<file path="src/rtl/zx_mem_pkg.sv">
// Shared definitions for the ZX RAM arbiter: FSM state encoding, default
// parameter values and the video address helper.
package zx_mem_pkg;

   typedef enum logic [2:0] {
      ST_IDLE  = 3'd0,
      ST_V_ISS = 3'd1,
      ST_V_DAT = 3'd2,
      ST_C_ISS = 3'd3,
      ST_C_DAT = 3'd4
   } arb_state_t;

   localparam logic [1:0]  VID_BASE_DEF     = 2'b01;
   localparam int unsigned CPU_MAX_WAIT_DEF = 32'd2;

   // Video fetches live in a fixed 16 KiB page selected by the two base bits.
   function automatic logic [15:0] vid_ram_addr(input logic [1:0] base, input logic [13:0] addr);
      return {base, addr};
   endfunction

   function automatic int unsigned cnt_width(input int unsigned max_wait);
      if (max_wait < 32'd1) begin
         return 32'd1;
      end else begin
         return $clog2(max_wait + 32'd1);
      end
   endfunction

endpackage

</file>
<file path="src/rtl/zx_ram_arbiter_if.sv">
// Bus bundle between the arbiter, its CPU/video clients and the RAM wrapper.
// slave = arbiter view, master = client/RAM view.
interface zx_ram_arbiter_if;

   logic        cpu_req;
   logic        cpu_we;
   logic [15:0] cpu_addr;
   logic [7:0]  cpu_din;
   logic        cpu_ack;
   logic [7:0]  cpu_dout;

   logic        vid_req;
   logic [13:0] vid_addr;
   logic        vid_valid;
   logic [7:0]  vid_data;
   logic        vid_ovr;

   logic        ram_we;
   logic [15:0] ram_addr;
   logic [7:0]  ram_din;
   logic [7:0]  ram_dout;

   modport slave (
      input  cpu_req, cpu_we, cpu_addr, cpu_din,
      input  vid_req, vid_addr,
      input  ram_dout,
      output cpu_ack, cpu_dout,
      output vid_valid, vid_data, vid_ovr,
      output ram_we, ram_addr, ram_din
   );

   modport master (
      output cpu_req, cpu_we, cpu_addr, cpu_din,
      output vid_req, vid_addr,
      output ram_dout,
      input  cpu_ack, cpu_dout,
      input  vid_valid, vid_data, vid_ovr,
      input  ram_we, ram_addr, ram_din
   );

endinterface

</file>
<file path="src/rtl/zx_ram_arbiter.sv">
// Two-cycle-per-access arbiter sharing one byte-wide RAM port between the CPU
// and the video fetcher; video has priority, bounded by CPU_MAX_WAIT grants.
module zx_ram_arbiter
   import zx_mem_pkg::*;
#(
   parameter logic [1:0]  VID_BASE     = VID_BASE_DEF,
   parameter int unsigned CPU_MAX_WAIT = CPU_MAX_WAIT_DEF
) (
   input logic             clk,
   input logic             rst_n,
   zx_ram_arbiter_if.slave bus
);

   localparam int unsigned      CNT_W   = cnt_width(CPU_MAX_WAIT);
   localparam logic [CNT_W-1:0] CNT_MAX = CNT_W'(CPU_MAX_WAIT);
   localparam logic [CNT_W-1:0] CNT_ONE = CNT_W'(1'b1);

   arb_state_t       state_r;
   arb_state_t       next_s;
   logic             cpu_pend_s;
   logic             cpu_first_s;
   logic [15:0]      ram_addr_s;
   logic [7:0]       ram_din_s;
   logic             ram_we_s;

   logic             vid_pend_r;
   logic [13:0]      vid_paddr_r;
   logic             vid_ovr_r;
   logic [CNT_W-1:0] cnt_r;

   logic             ram_we_r;
   logic [15:0]      ram_addr_r;
   logic [7:0]       ram_din_r;
   logic             cpu_ack_r;
   logic [7:0]       cpu_dout_r;
   logic             vid_valid_r;
   logic [7:0]       vid_data_r;

   // Arbitration: the CPU is not re-granted while its ack is being produced.
   always_comb begin
      cpu_pend_s  = bus.cpu_req && (state_r != ST_C_DAT) && !cpu_ack_r;
      cpu_first_s = cpu_pend_s && (cnt_r == CNT_MAX);
      next_s      = state_r;
      case (state_r)
         ST_IDLE, ST_V_DAT, ST_C_DAT: begin
            if (vid_pend_r && !cpu_first_s) begin
               next_s = ST_V_ISS;
            end else if (cpu_pend_s) begin
               next_s = ST_C_ISS;
            end else begin
               next_s = ST_IDLE;
            end
         end
         ST_V_ISS: next_s = ST_V_DAT;
         ST_C_ISS: next_s = ST_C_DAT;
         default:  next_s = ST_IDLE;
      endcase
   end

   // RAM port values for the state being entered; a same-cycle vid_req overwrites the issue address.
   always_comb begin
      ram_addr_s = ram_addr_r;
      ram_din_s  = 8'h00;
      ram_we_s   = 1'b0;
      case (next_s)
         ST_V_ISS: begin
            if (bus.vid_req) begin
               ram_addr_s = vid_ram_addr(VID_BASE, bus.vid_addr);
            end else begin
               ram_addr_s = vid_ram_addr(VID_BASE, vid_paddr_r);
            end
         end
         ST_C_ISS: begin
            ram_addr_s = bus.cpu_addr;
            ram_din_s  = bus.cpu_din;
            ram_we_s   = bus.cpu_we;
         end
         ST_C_DAT: begin
            ram_addr_s = bus.cpu_addr;
            ram_din_s  = bus.cpu_din;
         end
         ST_V_DAT, ST_IDLE: ram_addr_s = ram_addr_r;
         default:           ram_addr_s = ram_addr_r;
      endcase
   end

   // State register, registered RAM port and client result outputs.
   always_ff @(posedge clk) begin
      if (!rst_n) begin
         state_r     <= ST_IDLE;
         ram_we_r    <= 1'b0;
         ram_addr_r  <= 16'h0000;
         ram_din_r   <= 8'h00;
         cpu_ack_r   <= 1'b0;
         cpu_dout_r  <= 8'h00;
         vid_valid_r <= 1'b0;
         vid_data_r  <= 8'h00;
      end else begin
         state_r     <= next_s;
         ram_we_r    <= ram_we_s;
         ram_addr_r  <= ram_addr_s;
         ram_din_r   <= ram_din_s;
         cpu_ack_r   <= (state_r == ST_C_DAT);
         vid_valid_r <= (state_r == ST_V_DAT);
         if ((state_r == ST_C_DAT) && !bus.cpu_we) begin
            cpu_dout_r <= bus.ram_dout;
         end else begin
            cpu_dout_r <= cpu_dout_r;
         end
         if (state_r == ST_V_DAT) begin
            vid_data_r <= bus.ram_dout;
         end else begin
            vid_data_r <= vid_data_r;
         end
      end
   end

   // One-deep video pending entry and sticky overrun flag.
   always_ff @(posedge clk) begin
      if (!rst_n) begin
         vid_pend_r  <= 1'b0;
         vid_paddr_r <= 14'h0000;
         vid_ovr_r   <= 1'b0;
      end else begin
         if (bus.vid_req) begin
            vid_pend_r  <= 1'b1;
            vid_paddr_r <= bus.vid_addr;
            if (vid_pend_r && (state_r != ST_V_ISS)) begin
               vid_ovr_r <= 1'b1;
            end else begin
               vid_ovr_r <= vid_ovr_r;
            end
         end else if (state_r == ST_V_ISS) begin
            vid_pend_r  <= 1'b0;
            vid_paddr_r <= vid_paddr_r;
            vid_ovr_r   <= vid_ovr_r;
         end else begin
            vid_pend_r  <= vid_pend_r;
            vid_paddr_r <= vid_paddr_r;
            vid_ovr_r   <= vid_ovr_r;
         end
      end
   end

   // Consecutive video grants seen by a waiting CPU, saturating at CPU_MAX_WAIT.
   always_ff @(posedge clk) begin
      if (!rst_n) begin
         cnt_r <= '0;
      end else if (!bus.cpu_req) begin
         cnt_r <= '0;
      end else if (next_s == ST_C_ISS) begin
         cnt_r <= '0;
      end else if ((next_s == ST_V_ISS) && (cnt_r != CNT_MAX)) begin
         cnt_r <= cnt_r + CNT_ONE;
      end else begin
         cnt_r <= cnt_r;
      end
   end

   assign bus.ram_we    = ram_we_r;
   assign bus.ram_addr  = ram_addr_r;
   assign bus.ram_din   = ram_din_r;
   assign bus.cpu_ack   = cpu_ack_r;
   assign bus.cpu_dout  = cpu_dout_r;
   assign bus.vid_valid = vid_valid_r;
   assign bus.vid_data  = vid_data_r;
   assign bus.vid_ovr   = vid_ovr_r;

endmodule

</file>
<file path="src/flat_wrapper.sv">
// flat-port wrapper written by rule: the top's interface ports become plain ports
module zx_ram_arbiter_flat import zx_mem_pkg::*;
#(
   parameter logic [1:0]  VID_BASE     = VID_BASE_DEF,
   parameter int unsigned CPU_MAX_WAIT = CPU_MAX_WAIT_DEF
)
  (clk, rst_n, bus_cpu_req, bus_cpu_we, bus_cpu_addr, bus_cpu_din, bus_vid_req, bus_vid_addr, bus_ram_dout, bus_cpu_ack, bus_cpu_dout, bus_vid_valid, bus_vid_data, bus_vid_ovr, bus_ram_we, bus_ram_addr, bus_ram_din);
  zx_ram_arbiter_if bus_i ();
  input logic clk;
  input logic rst_n;
  input wire logic [$bits(bus_i.cpu_req)-1:0] bus_cpu_req;
  input wire logic [$bits(bus_i.cpu_we)-1:0] bus_cpu_we;
  input wire logic [$bits(bus_i.cpu_addr)-1:0] bus_cpu_addr;
  input wire logic [$bits(bus_i.cpu_din)-1:0] bus_cpu_din;
  input wire logic [$bits(bus_i.vid_req)-1:0] bus_vid_req;
  input wire logic [$bits(bus_i.vid_addr)-1:0] bus_vid_addr;
  input wire logic [$bits(bus_i.ram_dout)-1:0] bus_ram_dout;
  output wire logic [$bits(bus_i.cpu_ack)-1:0] bus_cpu_ack;
  output wire logic [$bits(bus_i.cpu_dout)-1:0] bus_cpu_dout;
  output wire logic [$bits(bus_i.vid_valid)-1:0] bus_vid_valid;
  output wire logic [$bits(bus_i.vid_data)-1:0] bus_vid_data;
  output wire logic [$bits(bus_i.vid_ovr)-1:0] bus_vid_ovr;
  output wire logic [$bits(bus_i.ram_we)-1:0] bus_ram_we;
  output wire logic [$bits(bus_i.ram_addr)-1:0] bus_ram_addr;
  output wire logic [$bits(bus_i.ram_din)-1:0] bus_ram_din;
  assign bus_i.cpu_req = bus_cpu_req;
  assign bus_i.cpu_we = bus_cpu_we;
  assign bus_i.cpu_addr = bus_cpu_addr;
  assign bus_i.cpu_din = bus_cpu_din;
  assign bus_i.vid_req = bus_vid_req;
  assign bus_i.vid_addr = bus_vid_addr;
  assign bus_i.ram_dout = bus_ram_dout;
  assign bus_cpu_ack = bus_i.cpu_ack;
  assign bus_cpu_dout = bus_i.cpu_dout;
  assign bus_vid_valid = bus_i.vid_valid;
  assign bus_vid_data = bus_i.vid_data;
  assign bus_vid_ovr = bus_i.vid_ovr;
  assign bus_ram_we = bus_i.ram_we;
  assign bus_ram_addr = bus_i.ram_addr;
  assign bus_ram_din = bus_i.ram_din;
  zx_ram_arbiter #(.VID_BASE(VID_BASE), .CPU_MAX_WAIT(CPU_MAX_WAIT)) u_core (.clk(clk), .rst_n(rst_n), .bus(bus_i));
endmodule
</file>
<file path="config.mk">
export PLATFORM = asap7
export DESIGN_NAME = zx_ram_arbiter_flat
export DESIGN_NICKNAME = d
export VERILOG_FILES = /design/src/rtl/zx_mem_pkg.sv /design/src/rtl/zx_ram_arbiter_if.sv /design/src/rtl/zx_ram_arbiter.sv /design/src/flat_wrapper.sv
export SDC_FILE = /design/constraint.sdc
export NUM_CORES = 1
export LEC_CHECK = 0
export BUFFER_PORTS_ARGS = -buffer_cell BUFx4_ASAP7_75t_R
export CORE_UTILIZATION = 55
export CORNER = BC
export CTS_BUF_LIST = BUFx8_ASAP7_75t_R
export DETAILED_ROUTE_END_ITERATION = 12
export PLACE_DENSITY = 0.84
export SLEW_MARGIN = 0
export SYNTH_ARGS = -nofsm -noshare
export SYNTH_HDL_FRONTEND = slang
export SYNTH_SLANG_ARGS = --single-unit
export TNS_END_PERCENT = 30
</file>
<file path="constraint.sdc">
# times in ps, capacitances in fF
create_clock -name clk -period 470 [get_ports clk]
set_input_delay 23.5 -clock clk [delete_from_list [all_inputs] [get_ports clk]]
set_output_delay 23.5 -clock clk [all_outputs]
set_load 2 [all_outputs]
</file>
# Word-level counts from Yosys, hierarchy flattened
# Index checks and enable logic that the tools add are counted.
[op_classes] n_eq_ne=11 mux=7 n_reduce_logical=19 n_bitwise=2 n_addsub=1
[op_table] operator="one-hot mux 16 bit (2 select lines)" n=1
[op_table] operator="two-way mux 14 bit" n=1
[op_table] operator="equality test 3 x 2 -> 1 bit, second input constant" n=3
[op_table] operator="one-hot mux 3 bit (3 select lines)" n=1
[op_table] operator="logical AND 1 bit" n=7
[op_table] operator="equality test 3 x 1 -> 1 bit, second input constant" n=2
[op_table] operator="equality test 3 bit, second input constant" n=2
[op_table] operator="AND reduction 2 bit" n=3
[op_table] operator="OR reduction 3 bit" n=2
[op_table] operator="nonzero test 2 bit" n=2
[op_table] operator="zero test 1 bit" n=3
[op_table] operator="zero test 3 bit" n=1
[op_table] operator="two-way mux 3 bit" n=1
[op_table] operator="!= test 3 x 1 -> 1 bit, second input constant" n=1
[op_table] operator="!= test 3 bit, second input constant" n=1
[op_table] operator="adder 2 x 1 -> 2 bit, second input constant" n=1
[op_table] operator="equality test 2 bit, second input constant" n=1
[op_table] operator="two-way mux 1 bit" n=2
[op_table] operator="two-way mux 2 bit" n=1
[op_table] operator="!= test 2 bit, second input constant" n=1
[op_table] operator="inverter 1 bit" n=2
[op_table] operator="OR reduction 2 bit" n=1
[totals] out_inout_bits=44 regBits=64 wordCells=52

# Logic depth before layout (Yosys ltp)
# Gate-level depths: netlist (run 1).
[depth] ltp_word=11 depth_mapped=7

# Worst setup path before layout (run 1)
# OpenSTA, ideal clock, no wires.
[synth_path] kind="reg-to-reg" start="register u_core.vid_pend_r" end="register u_core.ram_addr_r[10], in the netlist u_core.bus.ram_addr[10]" stages_incl_launch_ff=7 synth_period_minus_slack_ps=186.2 path_buffers=1 setup_ps=10.1 slack_ps=283.8 t_arrival_ps=176.1 cell_sequence="DFFHQNx1 -> INVx2 -> NAND2x2 -> AOI211x1 -> BUFx3 -> OA21x2 -> OA211x2"
[synth_via] elab_chain_cells=6 word_cells_on_any_way=9 classes_between="eq/ne (3); mux (3); reduce/logical (3)"
[synth_lines] element="start: declaration" line="zx_ram_arbiter.sv:26" source="logic vid_pend_r;"
[synth_lines] element="start signal: assignment" line="zx_ram_arbiter.sv:138" source="vid_pend_r <= vid_pend_r;"
[synth_lines] element="logical AND 1 bit *" line="zx_ram_arbiter.sv:46" source="if (vid_pend_r && !cpu_first_s) begin"
[synth_lines] element="two-way mux 3 bit *" line="zx_ram_arbiter.sv:46"
[synth_lines] element="one-hot mux 3 bit (3 select lines) *" line="zx_ram_arbiter.sv:44" source="case (state_r)"
[synth_lines] element="equality test 3 bit or equality test 3 x 2 -> 1 bit (tied branches)" line="zx_ram_arbiter.sv:65" source="case (next_s)"
[synth_lines] element="OR reduction 2 bit (no source line)"
[synth_lines] element="one-hot mux 16 bit (2 select lines) or nonzero test 2 bit (tied branches)"
[synth_lines] element="end signal: assignment" line="zx_ram_arbiter.sv:101" source="ram_addr_r <= ram_addr_s;"
[synth_lines] element="end: declaration" line="zx_ram_arbiter.sv:32" source="logic [15:0] ram_addr_r;"
# Every way passes the cells marked *; elsewhere a longest branch is shown, timed or not.
# A chain may end at the register's enable or synchronous reset.

# Worst setup path after layout (run 1)
[layout_path] start="register u_core.state_r[1]" end="register u_core.ram_addr_r[13], in the netlist u_core.bus.ram_addr[13]"
[layout_via] elab_chain_cells=11 word_cells_on_any_way=21 classes_between="eq/ne (8); mux (4); reduce/logical (9)"
[layout_lines] element="start: declaration" line="zx_ram_arbiter.sv:18" source="arb_state_t state_r;"
[layout_lines] element="start signal: assignment" line="zx_ram_arbiter.sv:99" source="state_r <= next_s;"
[layout_lines] element="!= test 3 bit" line="zx_ram_arbiter.sv:41" source="cpu_pend_s = bus.cpu_req && (state_r != ST_C_DAT) && !cpu_ack_r;"
[layout_lines] element="logical AND 1 bit (2 in series)" line="zx_ram_arbiter.sv:41"
[layout_lines] element="logical AND 1 bit" line="zx_ram_arbiter.sv:42" source="cpu_first_s = cpu_pend_s && (cnt_r == CNT_MAX);"
[layout_lines] element="zero test 1 bit" line="zx_ram_arbiter.sv:46"
[layout_lines] element="logical AND 1 bit" line="zx_ram_arbiter.sv:46"
[layout_lines] element="two-way mux 3 bit" line="zx_ram_arbiter.sv:46"
[layout_lines] element="one-hot mux 3 bit (3 select lines) *" line="zx_ram_arbiter.sv:44"
[layout_lines] element="equality test 3 bit or equality test 3 x 2 -> 1 bit (tied branches)" line="zx_ram_arbiter.sv:65"
[layout_lines] element="OR reduction 2 bit (no source line)"
[layout_lines] element="one-hot mux 16 bit (2 select lines) or nonzero test 2 bit (tied branches)"
# Marks and branches as above.

==> metrics.log, run 1 <==
INFO  metric run_status = complete, no violations
INFO  metric wl = roughly 800 um
INFO  metric htree_levels = 3
INFO  metric dr.first_iter.drc_count = 43
INFO  metric timing.setup.tns = 0 ps
INFO  metric synth_top_area_share = 45.1%
INFO  metric power_switching = roughly 130 uW
INFO  metric detail_route.wl_per_cell = 1.69 um
INFO  metric critical_path_class = register to register
INFO  metric initial_utilization = a little under three fifths
INFO  metric netlist_top_cells_area = DFFHQNx1 45%, OA211x2 8.5%, OA21x2 7.9%
INFO  metric dp_hpwl = 585 um
INFO  metric hold_path_class = primary input to register
INFO  metric internal_power = a little under 400 uW
INFO  metric cpMaxStageDelayCell = AOI211x1
INFO  metric cts_hold_bufs = 0
INFO  metric stdcell_area = around 53 um2
INFO  metric clk_pin_slew = ~11 ps
INFO  metric synth_largest_area_cell = DFFHQNx1
INFO  metric highest_clock_rate = 4.20 GHz
INFO  metric synthesis.instances = 320
INFO  metric die_area = approximately 110 um2
INFO  metric nNetsFinal = ~460
INFO  metric area_delta_synth_final = 27.5%
INFO  metric final_max_slew_viol_count = 0
INFO  metric critical_path.endpoint_type = register
INFO  metric yosysSeqAreaShare = 45.1%
INFO  metric cp_max_fo = 16
INFO  metric synth.avg_cell_area = approximately 0.13 um2
INFO  metric postPlaceCellArea = 50.7 um2
INFO  metric final_util = roughly 73%
INFO  metric syn_nets = around 370
INFO  metric clock_power_share = between 30% and 40%
INFO  metric mostFrequentLayoutCell = BUFx4
INFO  metric grt_overflow = 0
INFO  metric io_pins = 95
INFO  metric timing.critical_path.from_type = register
INFO  metric finalCritPeriodShare = 50.7%
INFO  metric setup_ws = between 200 and 250 ps
INFO  metric maxCapViolations = 0
INFO  metric grt_first_pass_wirelength = around 1.3 mm
INFO  metric worst-endpoint-arrival = around 270 ps
INFO  metric vias_in_the_first_global_route = approximately 2,900
INFO  metric finClkSkew = ~3.4 ps
INFO  metric grt_max_degree = 54
INFO  metric insertion_delay = approximately 40 ps
INFO  metric p_per_area = ~10,000 mW/mm2
INFO  metric drt_drc_violations_left = 0
INFO  metric timing.max_slew.rel_slack = 55.8%
INFO  metric netSwitchingFraction = between 20% and 30%
INFO  metric cts_max_path_buffers = 2
INFO  metric peakVddDrop = around 2800 uV
INFO  metric drt-pass1-iter-count = 4
INFO  metric synth_cell_types = 27
INFO  metric tritoncts = done
INFO  metric diodes = 0
INFO  metric cts_resized = 0
INFO  metric place_congestion = approximately 0.54
INFO  metric critical_path.max_stage_delay = roughly 70 ps
INFO  metric die_width = roughly 11 um
INFO  metric tritoncts_num_sinks = 64
INFO  metric fp.dieH = 10.7 um
INFO  metric rsz0062_at_grt = false
INFO  metric mappedNetlistArea = approximately 41 um2
INFO  metric async_flop_share = 0%
INFO  metric synthFlopType = DFFHQNx1
INFO  metric port_buffers = 94
INFO  metric cts_buffer_count = 9
INFO  metric number_of_nets_with_antenna_violations_after_routing = 0
INFO  metric cts_post_setup_buffers_inserted = 0
INFO  metric tightest_slew = roughly 140 ps
INFO  metric route.detailed.vias_per_inst = roughly 6.4
INFO  metric core.rowCount = 31
INFO  metric core_area = around 72 um2
INFO  metric yosys_warnings = 1
INFO  metric leakage = 34.2 nW
INFO  metric power_frac_seq = 44.7%
INFO  metric mostFrequentLayoutCells = 94 x BUFx4, 64 x DFFHQNx1, 54 x INVx1, 32 x OA21x2, 30 x OA211x2
INFO  metric placedCellCount = around 460
INFO  metric synth_seq_cells = 64
INFO  metric share_of_layout_cells_above_drive_strength_1 = a little over half
INFO  metric critical_path.cell_chain = NAND2x2, AOI211x1, OA21x2, OA211x2
INFO  metric dpl_worst_slack = 230 ps
INFO  metric post_layout_nonfiller_instances = 470
INFO  metric power_frac_comb = roughly a quarter
INFO  metric route.vias.total = 3,024
INFO  metric required_worst_endpoint = between 500 and 600 ps
INFO  metric number_of_hold_slack_violations_in_the_final_timing_report = 0
INFO  metric clock_tree.root_cell = BUFx8
INFO  metric grt_use_total = under 10%
INFO  metric final-setup-viol-count = 0
INFO  metric post-route-min-period = 238 ps
-- power groups by stage --
stage	sequential (mW)	combinational, mW	clock [mW]
6_report	0.237	0.124	0.169
5_1_grt	0.238	0.129	0.176
4_1_cts	0.237	0.124	0.169
3_5_place_dp	0.243	0.123	0
3_3_place_gp	0.242	0.122	0
2_1_floorplan	0.240	0.0901	0
-- path summary, 6_finish.rpt --
check | from | endpoint | slack, ps | depth (start not counted)
max | u_core.state_r[1] | u_core.bus.ram_addr[13] | 232 | 4
min | bus_cpu_din[6] | u_core.bus.ram_din[6] | 2 | 2
max reg2reg | u_core.state_r[1] | u_core.bus.ram_addr[13] | 232 | 4
min reg2reg | u_core.cnt_r[1] | u_core.cnt_r[1] | 52 | 2
-- cells in the mapped netlist, types with 2 or more instances --
master,n
AND4x1,2
BUFx2,15
OR2x2,16
OA211x2,30
DFFHQNx1,64
AND2x2,27
INVx2,2
OR3x1,9
BUFx6f,4
AOI21x1,3
OR4x1,17
AND3x1,3
NAND2x1,27
AO21x1,5
AOI211x1,3
INVx1,51
OA21x2,32
-- routing by layer --
layer,vias to the layer above,wire length (um),track usage [%]
M7,-,0,0
M2,1518,297,19.8
M4,59,102,4.40
M1,1224,-,-
M6,0,0,0
M5,0,44,3.90
M3,223,347,16.0
-- worst max-delay path: cells and delay by family, from the launching register on --
family	cells	cell delay [ps]
simple gates	1	28
compound gates	3	134
flops	1	67
-- stage by stage --
step	total power, mW	hold WS [ps]
floorplan	0.330	23.5
global placement	0.365	42.1
finish	0.530	1.68
global route	0.543	0.736
detailed placement	0.366	42.1
CTS	0.531	0.395
-- sequential cells by signal (all words and copies together) (netlist names) --
| signal | flops |
|---|---|
| u_core.vid_pend_r | 1 |
| u_core.bus.vid_data | 8 |
| u_core.cnt_r | 2 |
| u_core.bus.vid_ovr | 1 |
| u_core.bus.ram_addr | 16 |
| u_core.vid_paddr_r | 14 |
| u_core.bus.cpu_dout | 8 |
| u_core.bus.vid_valid | 1 |
| u_core.bus.ram_we | 1 |
| u_core.bus.ram_din | 8 |
| u_core.bus.cpu_ack | 1 |
| u_core.state_r | 3 |
-- cell type report --
| cell class | instances | area [um2] |
|---|---|---|
| multi-input cells | 181 | 18.2 |
| well taps | 62 | 1.81 |
| flip-flops and latches | 64 | 18.7 |
| inverters | 54 | 2.45 |
| repair buffers | 95 | 9.67 |
| fillers | 377 | 19.6 |
| clock inverters | 4 | 0.190 |
| clock buffers | 10 | 1.75 |
-- cells by family (layout without fill, tap and decap cells) --
kind of cell / Yosys count / after routing / share of synthesized area [%]
buf+inv: 75 / 163 / 10.8
flops: 64 / 64 / 45.1
simple gates: 104 / 104 / 22.9
compound gates: 77 / 77 / 21.2
(Power assumes the default switching activity.)
==> inputs of run 2 (changes only) <==
CORE_UTILIZATION = 54   (was 55)
PLACE_DENSITY = 0.83   (was 0.84)
clock period = 230 ps   (was 470 ps; I/O delays follow)
==> run 2 against run 1 <==
Effect of this change:
- critical path depth did not move
- non-clock buffer count rose by 22
- first-iteration DRC count increased by 53%
- final cell count up 5.1%
- via count is 3.7% higher
- largest cell class unchanged
- combinational power up 110%
- critical path type unchanged
- die area up 1.5%
==> metrics.log, run 2 (synthesis gave the netlist of run 1 again) <==
INFO  metric tritoncts_num_sinks = 64 (unchanged)
INFO  metric cp_max_fo = 30 (was 16)
INFO  metric die_area = 116 um2 (was 114 um2)
INFO  metric port_buffers = 94 (unchanged)
INFO  metric fp.dieH = 10.8 um (was 10.7 um)
INFO  metric route.detailed.vias_per_inst = 6.35 (was 6.43)
INFO  metric tritoncts = done (unchanged)
INFO  metric multi_input_area = 18.2 um2 (unchanged)
INFO  metric cpMaxStageDelayCell = AO221x2 (was AOI211x1)
INFO  metric fillers = 388 (was 377)
INFO  metric core.rowCount = 32 (was 31)
INFO  metric share_of_layout_cells_above_drive_strength_1 = 56.0% (was 53.4%)
INFO  metric area_delta_synth_final = 32.3% (was 27.5%)
INFO  metric timing.critical_path.from_type = register (unchanged)
INFO  metric diodes = 0 (unchanged)
INFO  metric critical_path_class = register to register (unchanged)
INFO  metric p_per_area = 20,600 mW/mm2 (was 10,000 mW/mm2)
INFO  metric worst_hold_path.num_cells = 3 (was 2)
INFO  metric core_area = 75.1 um2 (was 72.3 um2)
INFO  metric grt_max_degree = 54 (unchanged)
INFO  metric finalCritPeriodShare = 88.0% (was 50.7%)
INFO  metric maxCapViolations = 0 (unchanged)
INFO  metric route.vias.total = 3,135 (was 3,024)
INFO  metric hold_path_class = primary input to register (unchanged)
INFO  metric crit_start = u_core.state_r[0] (was u_core.state_r[1])
INFO  metric place_congestion = 0.519 (was 0.541)
INFO  metric drt-pass1-iter-count = 3 (was 4)
INFO  metric highest_clock_rate = 4.94 GHz (was 4.20 GHz)
INFO  metric number_of_nets_with_antenna_violations_after_routing = 0 (unchanged)
INFO  metric rsz0062_at_grt = false (unchanged)
INFO  metric critical_path.max_stage_delay = 56 ps (was 70 ps)
INFO  metric peakVddDrop = 6020 uV (was 2820 uV)
INFO  metric critical_path.endpoint_type = register (unchanged)
INFO  metric reg2reg_from = u_core.state_r[0] (was u_core.state_r[1])
INFO  metric initial_utilization = 55.1% (was 57.2%)
INFO  metric finClkSkew = 2.02 ps (was 3.44 ps)
INFO  metric nNetsFinal = 478 (was 456)
INFO  metric critical_path.cell_chain = INVx5, AO221x2, OR4x1, OA211x2 (was NAND2x2, AOI211x1, OA21x2, OA211x2)
INFO  metric io_pins = 95 (unchanged)
INFO  metric cts_resized = 0 (unchanged)
INFO  metric detailroute.wirelength.m4 = 76 um (was 102 um)
INFO  metric leakage = 35.8 nW (was 34.2 nW)
INFO  metric setup.worst_path.end = u_core.bus.ram_addr[8] (was u_core.bus.ram_addr[13])
INFO  metric clk_pin_slew = 10 ps (was 11 ps)
INFO  metric required_worst_endpoint = 267 ps (was 506 ps)
INFO  metric wl = 817 um (was 792 um)
INFO  metric largest_reg_flops = 16 (unchanged)
INFO  metric cts_buffer_count = 9 (unchanged)
INFO  metric die_width = 10.8 um (was 10.7 um)
INFO  metric wl_m3 = 386 um (was 347 um)
INFO  metric htree_levels = 3 (unchanged)
INFO  metric grt_use_total = 9.00% (was 8.92%)
INFO  metric insertion_delay = 39 ps (was 41 ps)
INFO  metric reg2reg_depth = 4 (unchanged)
INFO  metric timing.max_slew.rel_slack = 68.1% (was 55.8%)
INFO  metric mostFrequentLayoutCell = BUFx4 (unchanged)
INFO  metric timing.reg2reg.setup_slack = 28 ps (was 232 ps)
INFO  metric finalHoldWorstSlack = 0.520 ps (was 1.68 ps)
INFO  metric cts_max_path_buffers = 2 (unchanged)
INFO  metric drt_drc_violations_left = 0 (unchanged)
INFO  metric r2r_end = u_core.bus.ram_addr[8] (was u_core.bus.ram_addr[13])
INFO  metric worst-endpoint-arrival = 239 ps (was 274 ps)
INFO  metric tightest_slew = 102 ps (was 141 ps)
INFO  metric mostFrequentLayoutCells = 94 x BUFx4, 64 x DFFHQNx1, 53 x INVx1, 32 x OA21x2, 30 x OA211x2 (was 94 x BUFx4, 64 x DFFHQNx1, 54 x INVx1, 32 x OA21x2, 30 x OA211x2)
INFO  metric grt_first_pass_wirelength = 1.34 mm (was 1.30 mm)
INFO  metric vias_in_the_first_global_route = 3,099 (was 2,890)
INFO  metric m2Wirelength = 318 um (was 297 um)
INFO  metric timing.setup.tns = 0 ps (unchanged)
INFO  metric run_status = complete, no violations (unchanged)
INFO  metric grt_overflow = 0 (unchanged)
INFO  metric regArea = 18.7 um2 (unchanged)
INFO  metric dr.first_iter.drc_count = 66 (was 43)
INFO  metric final_max_slew_viol_count = 0 (unchanged)
INFO  metric dp_hpwl = 584 um (was 585 um)
INFO  metric final-setup-viol-count = 0 (unchanged)
INFO  metric detail_route.wl_per_cell = 1.65 um (was 1.69 um)
INFO  metric post-route-min-period = 202 ps (was 238 ps)
INFO  metric number_of_hold_slack_violations_in_the_final_timing_report = 0 (unchanged)
INFO  metric clock_tree.root_cell = BUFx8 (unchanged)
[run 2: critical path, delay by kind of cell (launching register included)]
kind	cells	cell delay, ps
DFF	1	55
and+or+nand+nor	1	34
AOI/OAI and AO/OA	2	83
buffers and inverters	1	20
[run 2: report_power, final]
| group | switching (mW) | internal, mW |
|---|---|---|
| logic | 0.114 | 0.152 |
| clock network | 0.145 | 0.236 |
| registers | 0.0141 | 0.467 |
[run 2: layout make-up]
type / instances / area share (%)
flip-flops and latches: 64 / 34.1
multi-input cells: 181 / 33.3
repair buffers: 117 / 20.7
inverters: 54 / 4.48
clock buffers: 12 / 3.84
well taps: 64 / 3.41
clock inverters: 2 / 0.160
[run 2: worst min path at each step]
stage	from	end	slack, ps
after floorplan	bus_cpu_we	u_core.bus.ram_we	12
after global placement	bus_cpu_we	u_core.bus.ram_we	30
after detailed placement	bus_cpu_we	u_core.bus.ram_we	30
after CTS	bus_cpu_addr[15]	u_core.bus.ram_addr[15]	0.8
after global routing	bus_cpu_addr[15]	u_core.bus.ram_addr[15]	0.4
final	bus_cpu_addr[15]	u_core.bus.ram_addr[15]	0.5
[run 2: metal layers]
layer / vias to the layer above / GRT usage, % / share of wire [%]
M7: - / 0 / 0
M4: 52 / 4.20 / 9.3
M5: 0 / 3.06 / 4.3
M2: 1639 / 19.0 / 39
M6: 0 / 0 / 0
M3: 176 / 17.9 / 47
M1: 1268 / - / -
[run 2: repair_timing]
| item | in CTS | in global routing |
|---|---|---|
| hold endpoints to repair | 18 | 0 |
| setup buffers | 0 | 0 |
| hold buffers | 18 | 0 |
[run 2: stage by stage]
stage | area (um2) | power [mW] | utilization [%] | std cells | worst slack (ps)
after global routing | 54.7 | 1.15 | 72.9 | 494 | 25.1
after detailed placement | 51.2 | 0.751 | 68.2 | 462 | 26.0
after global placement | 51.2 | 0.749 | 68.2 | 462 | 28.7
after floorplan | 41.4 | 0.675 | - | 320 | 43.8
after CTS | 54.7 | 1.13 | 72.9 | 494 | 30.8
final | 54.7 | 1.13 | 72.9 | 494 | 27.7
==> inputs of run 3 (changes only) <==
BUFFER_PORTS_ARGS = not set   (was -buffer_cell BUFx4_ASAP7_75t_R)
CORE_UTILIZATION = 55   (was 54)
DONT_BUFFER_PORTS = 1   (was not set)
PLACE_DENSITY = 0.73   (was 0.83)
==> run 3 against run 2 <==
Effect of this change:
- clock skew barely moved
- cell area fell by 9.1%
- hold slack got worse by 0.092 ps
- sequential cell count did not move
- clock power fell by 6.0%
- combinational power fell by 18%
- largest power group unchanged
==> metrics.log, run 3 (synthesis gave the netlist of run 1 again) <==
INFO  metric run_status = complete, no violations (unchanged)
INFO  metric htree_levels = 3 (unchanged)
INFO  metric finalCritPeriodShare = 89.9% (was 88.0%)
INFO  metric grt_use_total = 9.04% (was 9.00%)
INFO  metric worst-endpoint-arrival = 243 ps (was 239 ps)
INFO  metric power_frac_comb = 20.6% (was 23.5%)
INFO  metric peakVddDrop = 5760 uV (was 6020 uV)
INFO  metric cts_post_setup_buffers_inserted = 0 (unchanged)
INFO  metric highest_clock_rate = 4.84 GHz (was 4.94 GHz)
INFO  metric post-route-min-period = 207 ps (was 202 ps)
INFO  metric drt_drc_violations_left = 0 (unchanged)
INFO  metric mostFrequentLayoutCell = BUFx2 (was BUFx4)
INFO  metric rsz0062_at_grt = false (unchanged)
INFO  metric die_width = 10.7 um (was 10.8 um)
INFO  metric leakage = 31.2 nW (was 35.8 nW)
INFO  metric number_of_nets_with_antenna_violations_after_routing = 0 (unchanged)
INFO  metric netSwitchingFraction = 26.2% (was 24.2%)
INFO  metric detail_route.wl_per_cell = 1.76 um (was 1.65 um)
INFO  metric route.vias.total = 2,928 (was 3,135)
INFO  metric cp_max_fo = 30 (unchanged)
INFO  metric hold_path_class = primary input to register (unchanged)
INFO  metric worst_path_dominant_cell_family = compound AO/OA/AOI/OAI gates (unchanged)
INFO  metric core_area = 72.3 um2 (was 75.1 um2)
INFO  metric fp.dieH = 10.7 um (was 10.8 um)
INFO  metric final-setup-viol-count = 0 (unchanged)
INFO  metric largest_reg_flops = 16 (unchanged)
INFO  metric setup_ws = 23.3 ps (was 27.7 ps)
INFO  metric final_max_slew_viol_count = 0 (unchanged)
INFO  metric diodes = 0 (unchanged)
INFO  metric nNetsFinal = 450 (was 478)
INFO  metric dr.first_iter.drc_count = 53 (was 66)
INFO  metric post_layout_nonfiller_instances = 465 (was 494)
INFO  metric cts_hold_bufs = 81 (was 18)
INFO  metric io_pins = 95 (unchanged)
INFO  metric timing.setup.tns = 0 ps (unchanged)
INFO  metric placedCellCount = 367 (was 462)
INFO  metric port_buffers = 0 (was 94)
INFO  metric worst-path-stages = 4 (unchanged)
INFO  metric clock_power_share = 33.8% (about the same)
INFO  metric timing.critical_path.from_type = register (unchanged)
INFO  metric finClkSkew = 2.03 ps (was 2.02 ps)
INFO  metric critical_path.cell_chain = AND3x1, AO221x2, OR4x1, OA211x2 (was INVx5, AO221x2, OR4x1, OA211x2)
INFO  metric timing.max_slew.rel_slack = 61.0% (was 68.1%)
INFO  metric maxCapViolations = 0 (unchanged)
INFO  metric dpl_worst_slack = 21.8 ps (was 26.0 ps)
INFO  metric initial_utilization = 57.2% (was 55.1%)
INFO  metric cpMaxStageDelayCell = DFFHQNx1 (was AO221x2)
INFO  metric power_frac_seq = 45.6% (was 42.7%)
INFO  metric critical_path.max_stage_delay = 60 ps (was 56 ps)
INFO  metric power_switching = 277 uW (was 273 uW)
INFO  metric cts_buffer_count = 9 (unchanged)
INFO  metric number_of_hold_slack_violations_in_the_final_timing_report = 0 (unchanged)
INFO  metric worstPathBufferInverterCount = 0 (was 1)
INFO  metric insertion_delay = 39 ps (about the same)
INFO  metric worst_hold_path.num_cells = 3 (unchanged)
INFO  metric clk_pin_slew = 11 ps (was 10 ps)
INFO  metric cts_resized = 0 (unchanged)
INFO  metric p_per_area = 21,200 mW/mm2 (was 20,600 mW/mm2)
INFO  metric critical_path.endpoint_type = register (unchanged)
INFO  metric mostFrequentLayoutCells = 83 x BUFx2, 64 x DFFHQNx1, 52 x INVx1, 32 x OA21x2, 30 x OA211x2 (was 94 x BUFx4, 64 x DFFHQNx1, 53 x INVx1, 32 x OA21x2, 30 x OA211x2)
INFO  metric tritoncts = done (unchanged)
INFO  metric dp_hpwl = 525 um (was 584 um)
INFO  metric required_worst_endpoint = 266 ps (was 267 ps)
INFO  metric internal_power = 780 uW (was 855 uW)
INFO  metric place_congestion = 0.529 (was 0.519)
INFO  metric route.detailed.vias_per_inst = 6.30 (was 6.35)
INFO  metric share_of_layout_cells_above_drive_strength_1 = 53.3% (was 56.0%)
INFO  metric tritoncts_num_sinks = 64 (unchanged)
INFO  metric reg2reg_depth = 4 (unchanged)
INFO  metric drt-pass1-iter-count = 3 (unchanged)
INFO  metric vias_in_the_first_global_route = 2,818 (was 3,099)
INFO  metric critical_path_class = register to register (unchanged)
INFO  metric grt_first_pass_wirelength = 1.30 mm (was 1.34 mm)
INFO  metric core.rowCount = 31 (was 32)
INFO  metric area_delta_synth_final = 20.3% (was 32.3%)
INFO  metric die_area = 114 um2 (was 116 um2)
INFO  metric tightest_slew = 125 ps (was 102 ps)
INFO  metric cts_max_path_buffers = 2 (unchanged)
INFO  metric clock_tree.root_cell = BUFx8 (unchanged)
INFO  metric grt_overflow = 0 (unchanged)
INFO  metric grt_max_degree = 53 (was 54)
INFO  metric wl = 818 um (was 817 um)
-- run 3: cell count changes in the layout (fill, tap and decap cells not counted), sizes merged --
cell | previous run | this run
BUF | 129 | 99
INV | 56 | 59
-- run 3: area by class of cell --
type                            count  area (um2)
Fill cell                         377        22.6
Sequential cell                    64        18.7
Multi-Input combinational cell    181        18.2
Timing Repair Buffer               89        6.58
Inverter                           54        2.45
Tap cell                           62        1.81
Clock buffer                       10        1.75
Clock inverter                      5       0.292
-- run 3: worst register-to-register path, stage delays in order, from the launching register on --
cell and delay (ps):
DFFHQNx1 60, AND3x1 24, AO221x2 55, OR4x1 37
OA211x2 27
-- run 3: per-layer routing --
| metal | GRT usage [%] | share of wire (%) | wire length, um |
|---|---|---|---|
| M7 | 0 | 0 | 0 |
| M6 | 0 | 0 | 0 |
| M5 | 4.24 | 7.0 | 57 |
| M4 | 3.82 | 12 | 98 |
| M3 | 17.1 | 44 | 359 |
| M2 | 19.4 | 37 | 303 |
-- run 3: worst paths after layout --
| check | end | start | slack [ps] |
|---|---|---|---|
| hold reg to reg | u_core.cnt_r[1] | u_core.cnt_r[1] | 51 |
| setup / recovery | u_core.bus.ram_addr[9] | u_core.state_r[0] | 23 |
| hold / removal | u_core.vid_paddr_r[3] | bus_vid_addr[3] | 0.4 |
| setup reg to reg | u_core.bus.ram_addr[9] | u_core.state_r[0] | 23 |
-- run 3: power groups by stage --
stage               Clock (mW)  Combinational, mW  Sequential [mW]
floorplan                    0              0.184            0.491
global placement             0              0.180            0.493
detailed placement           0              0.181            0.493
CTS                      0.360              0.218            0.482
global route             0.375              0.229            0.483
finish                   0.358              0.218            0.482
-- run 3: through the flow --
| step | cell area (um2) | power [mW] | util [%] | hold slack (ps) |
|---|---|---|---|---|
| after CTS | 49.6 | 1.06 | 68.6 | 0.000989 |
| final | 49.8 | 1.06 | 68.8 | 0.428 |
| after floorplan | 41.4 | 0.675 | - | 11.5 |
| after global placement | 41.7 | 0.674 | 57.6 | 12.2 |
| after global routing | 49.8 | 1.09 | 68.8 | -0.362 |
| after detailed placement | 41.7 | 0.675 | 57.6 | 12.1 |
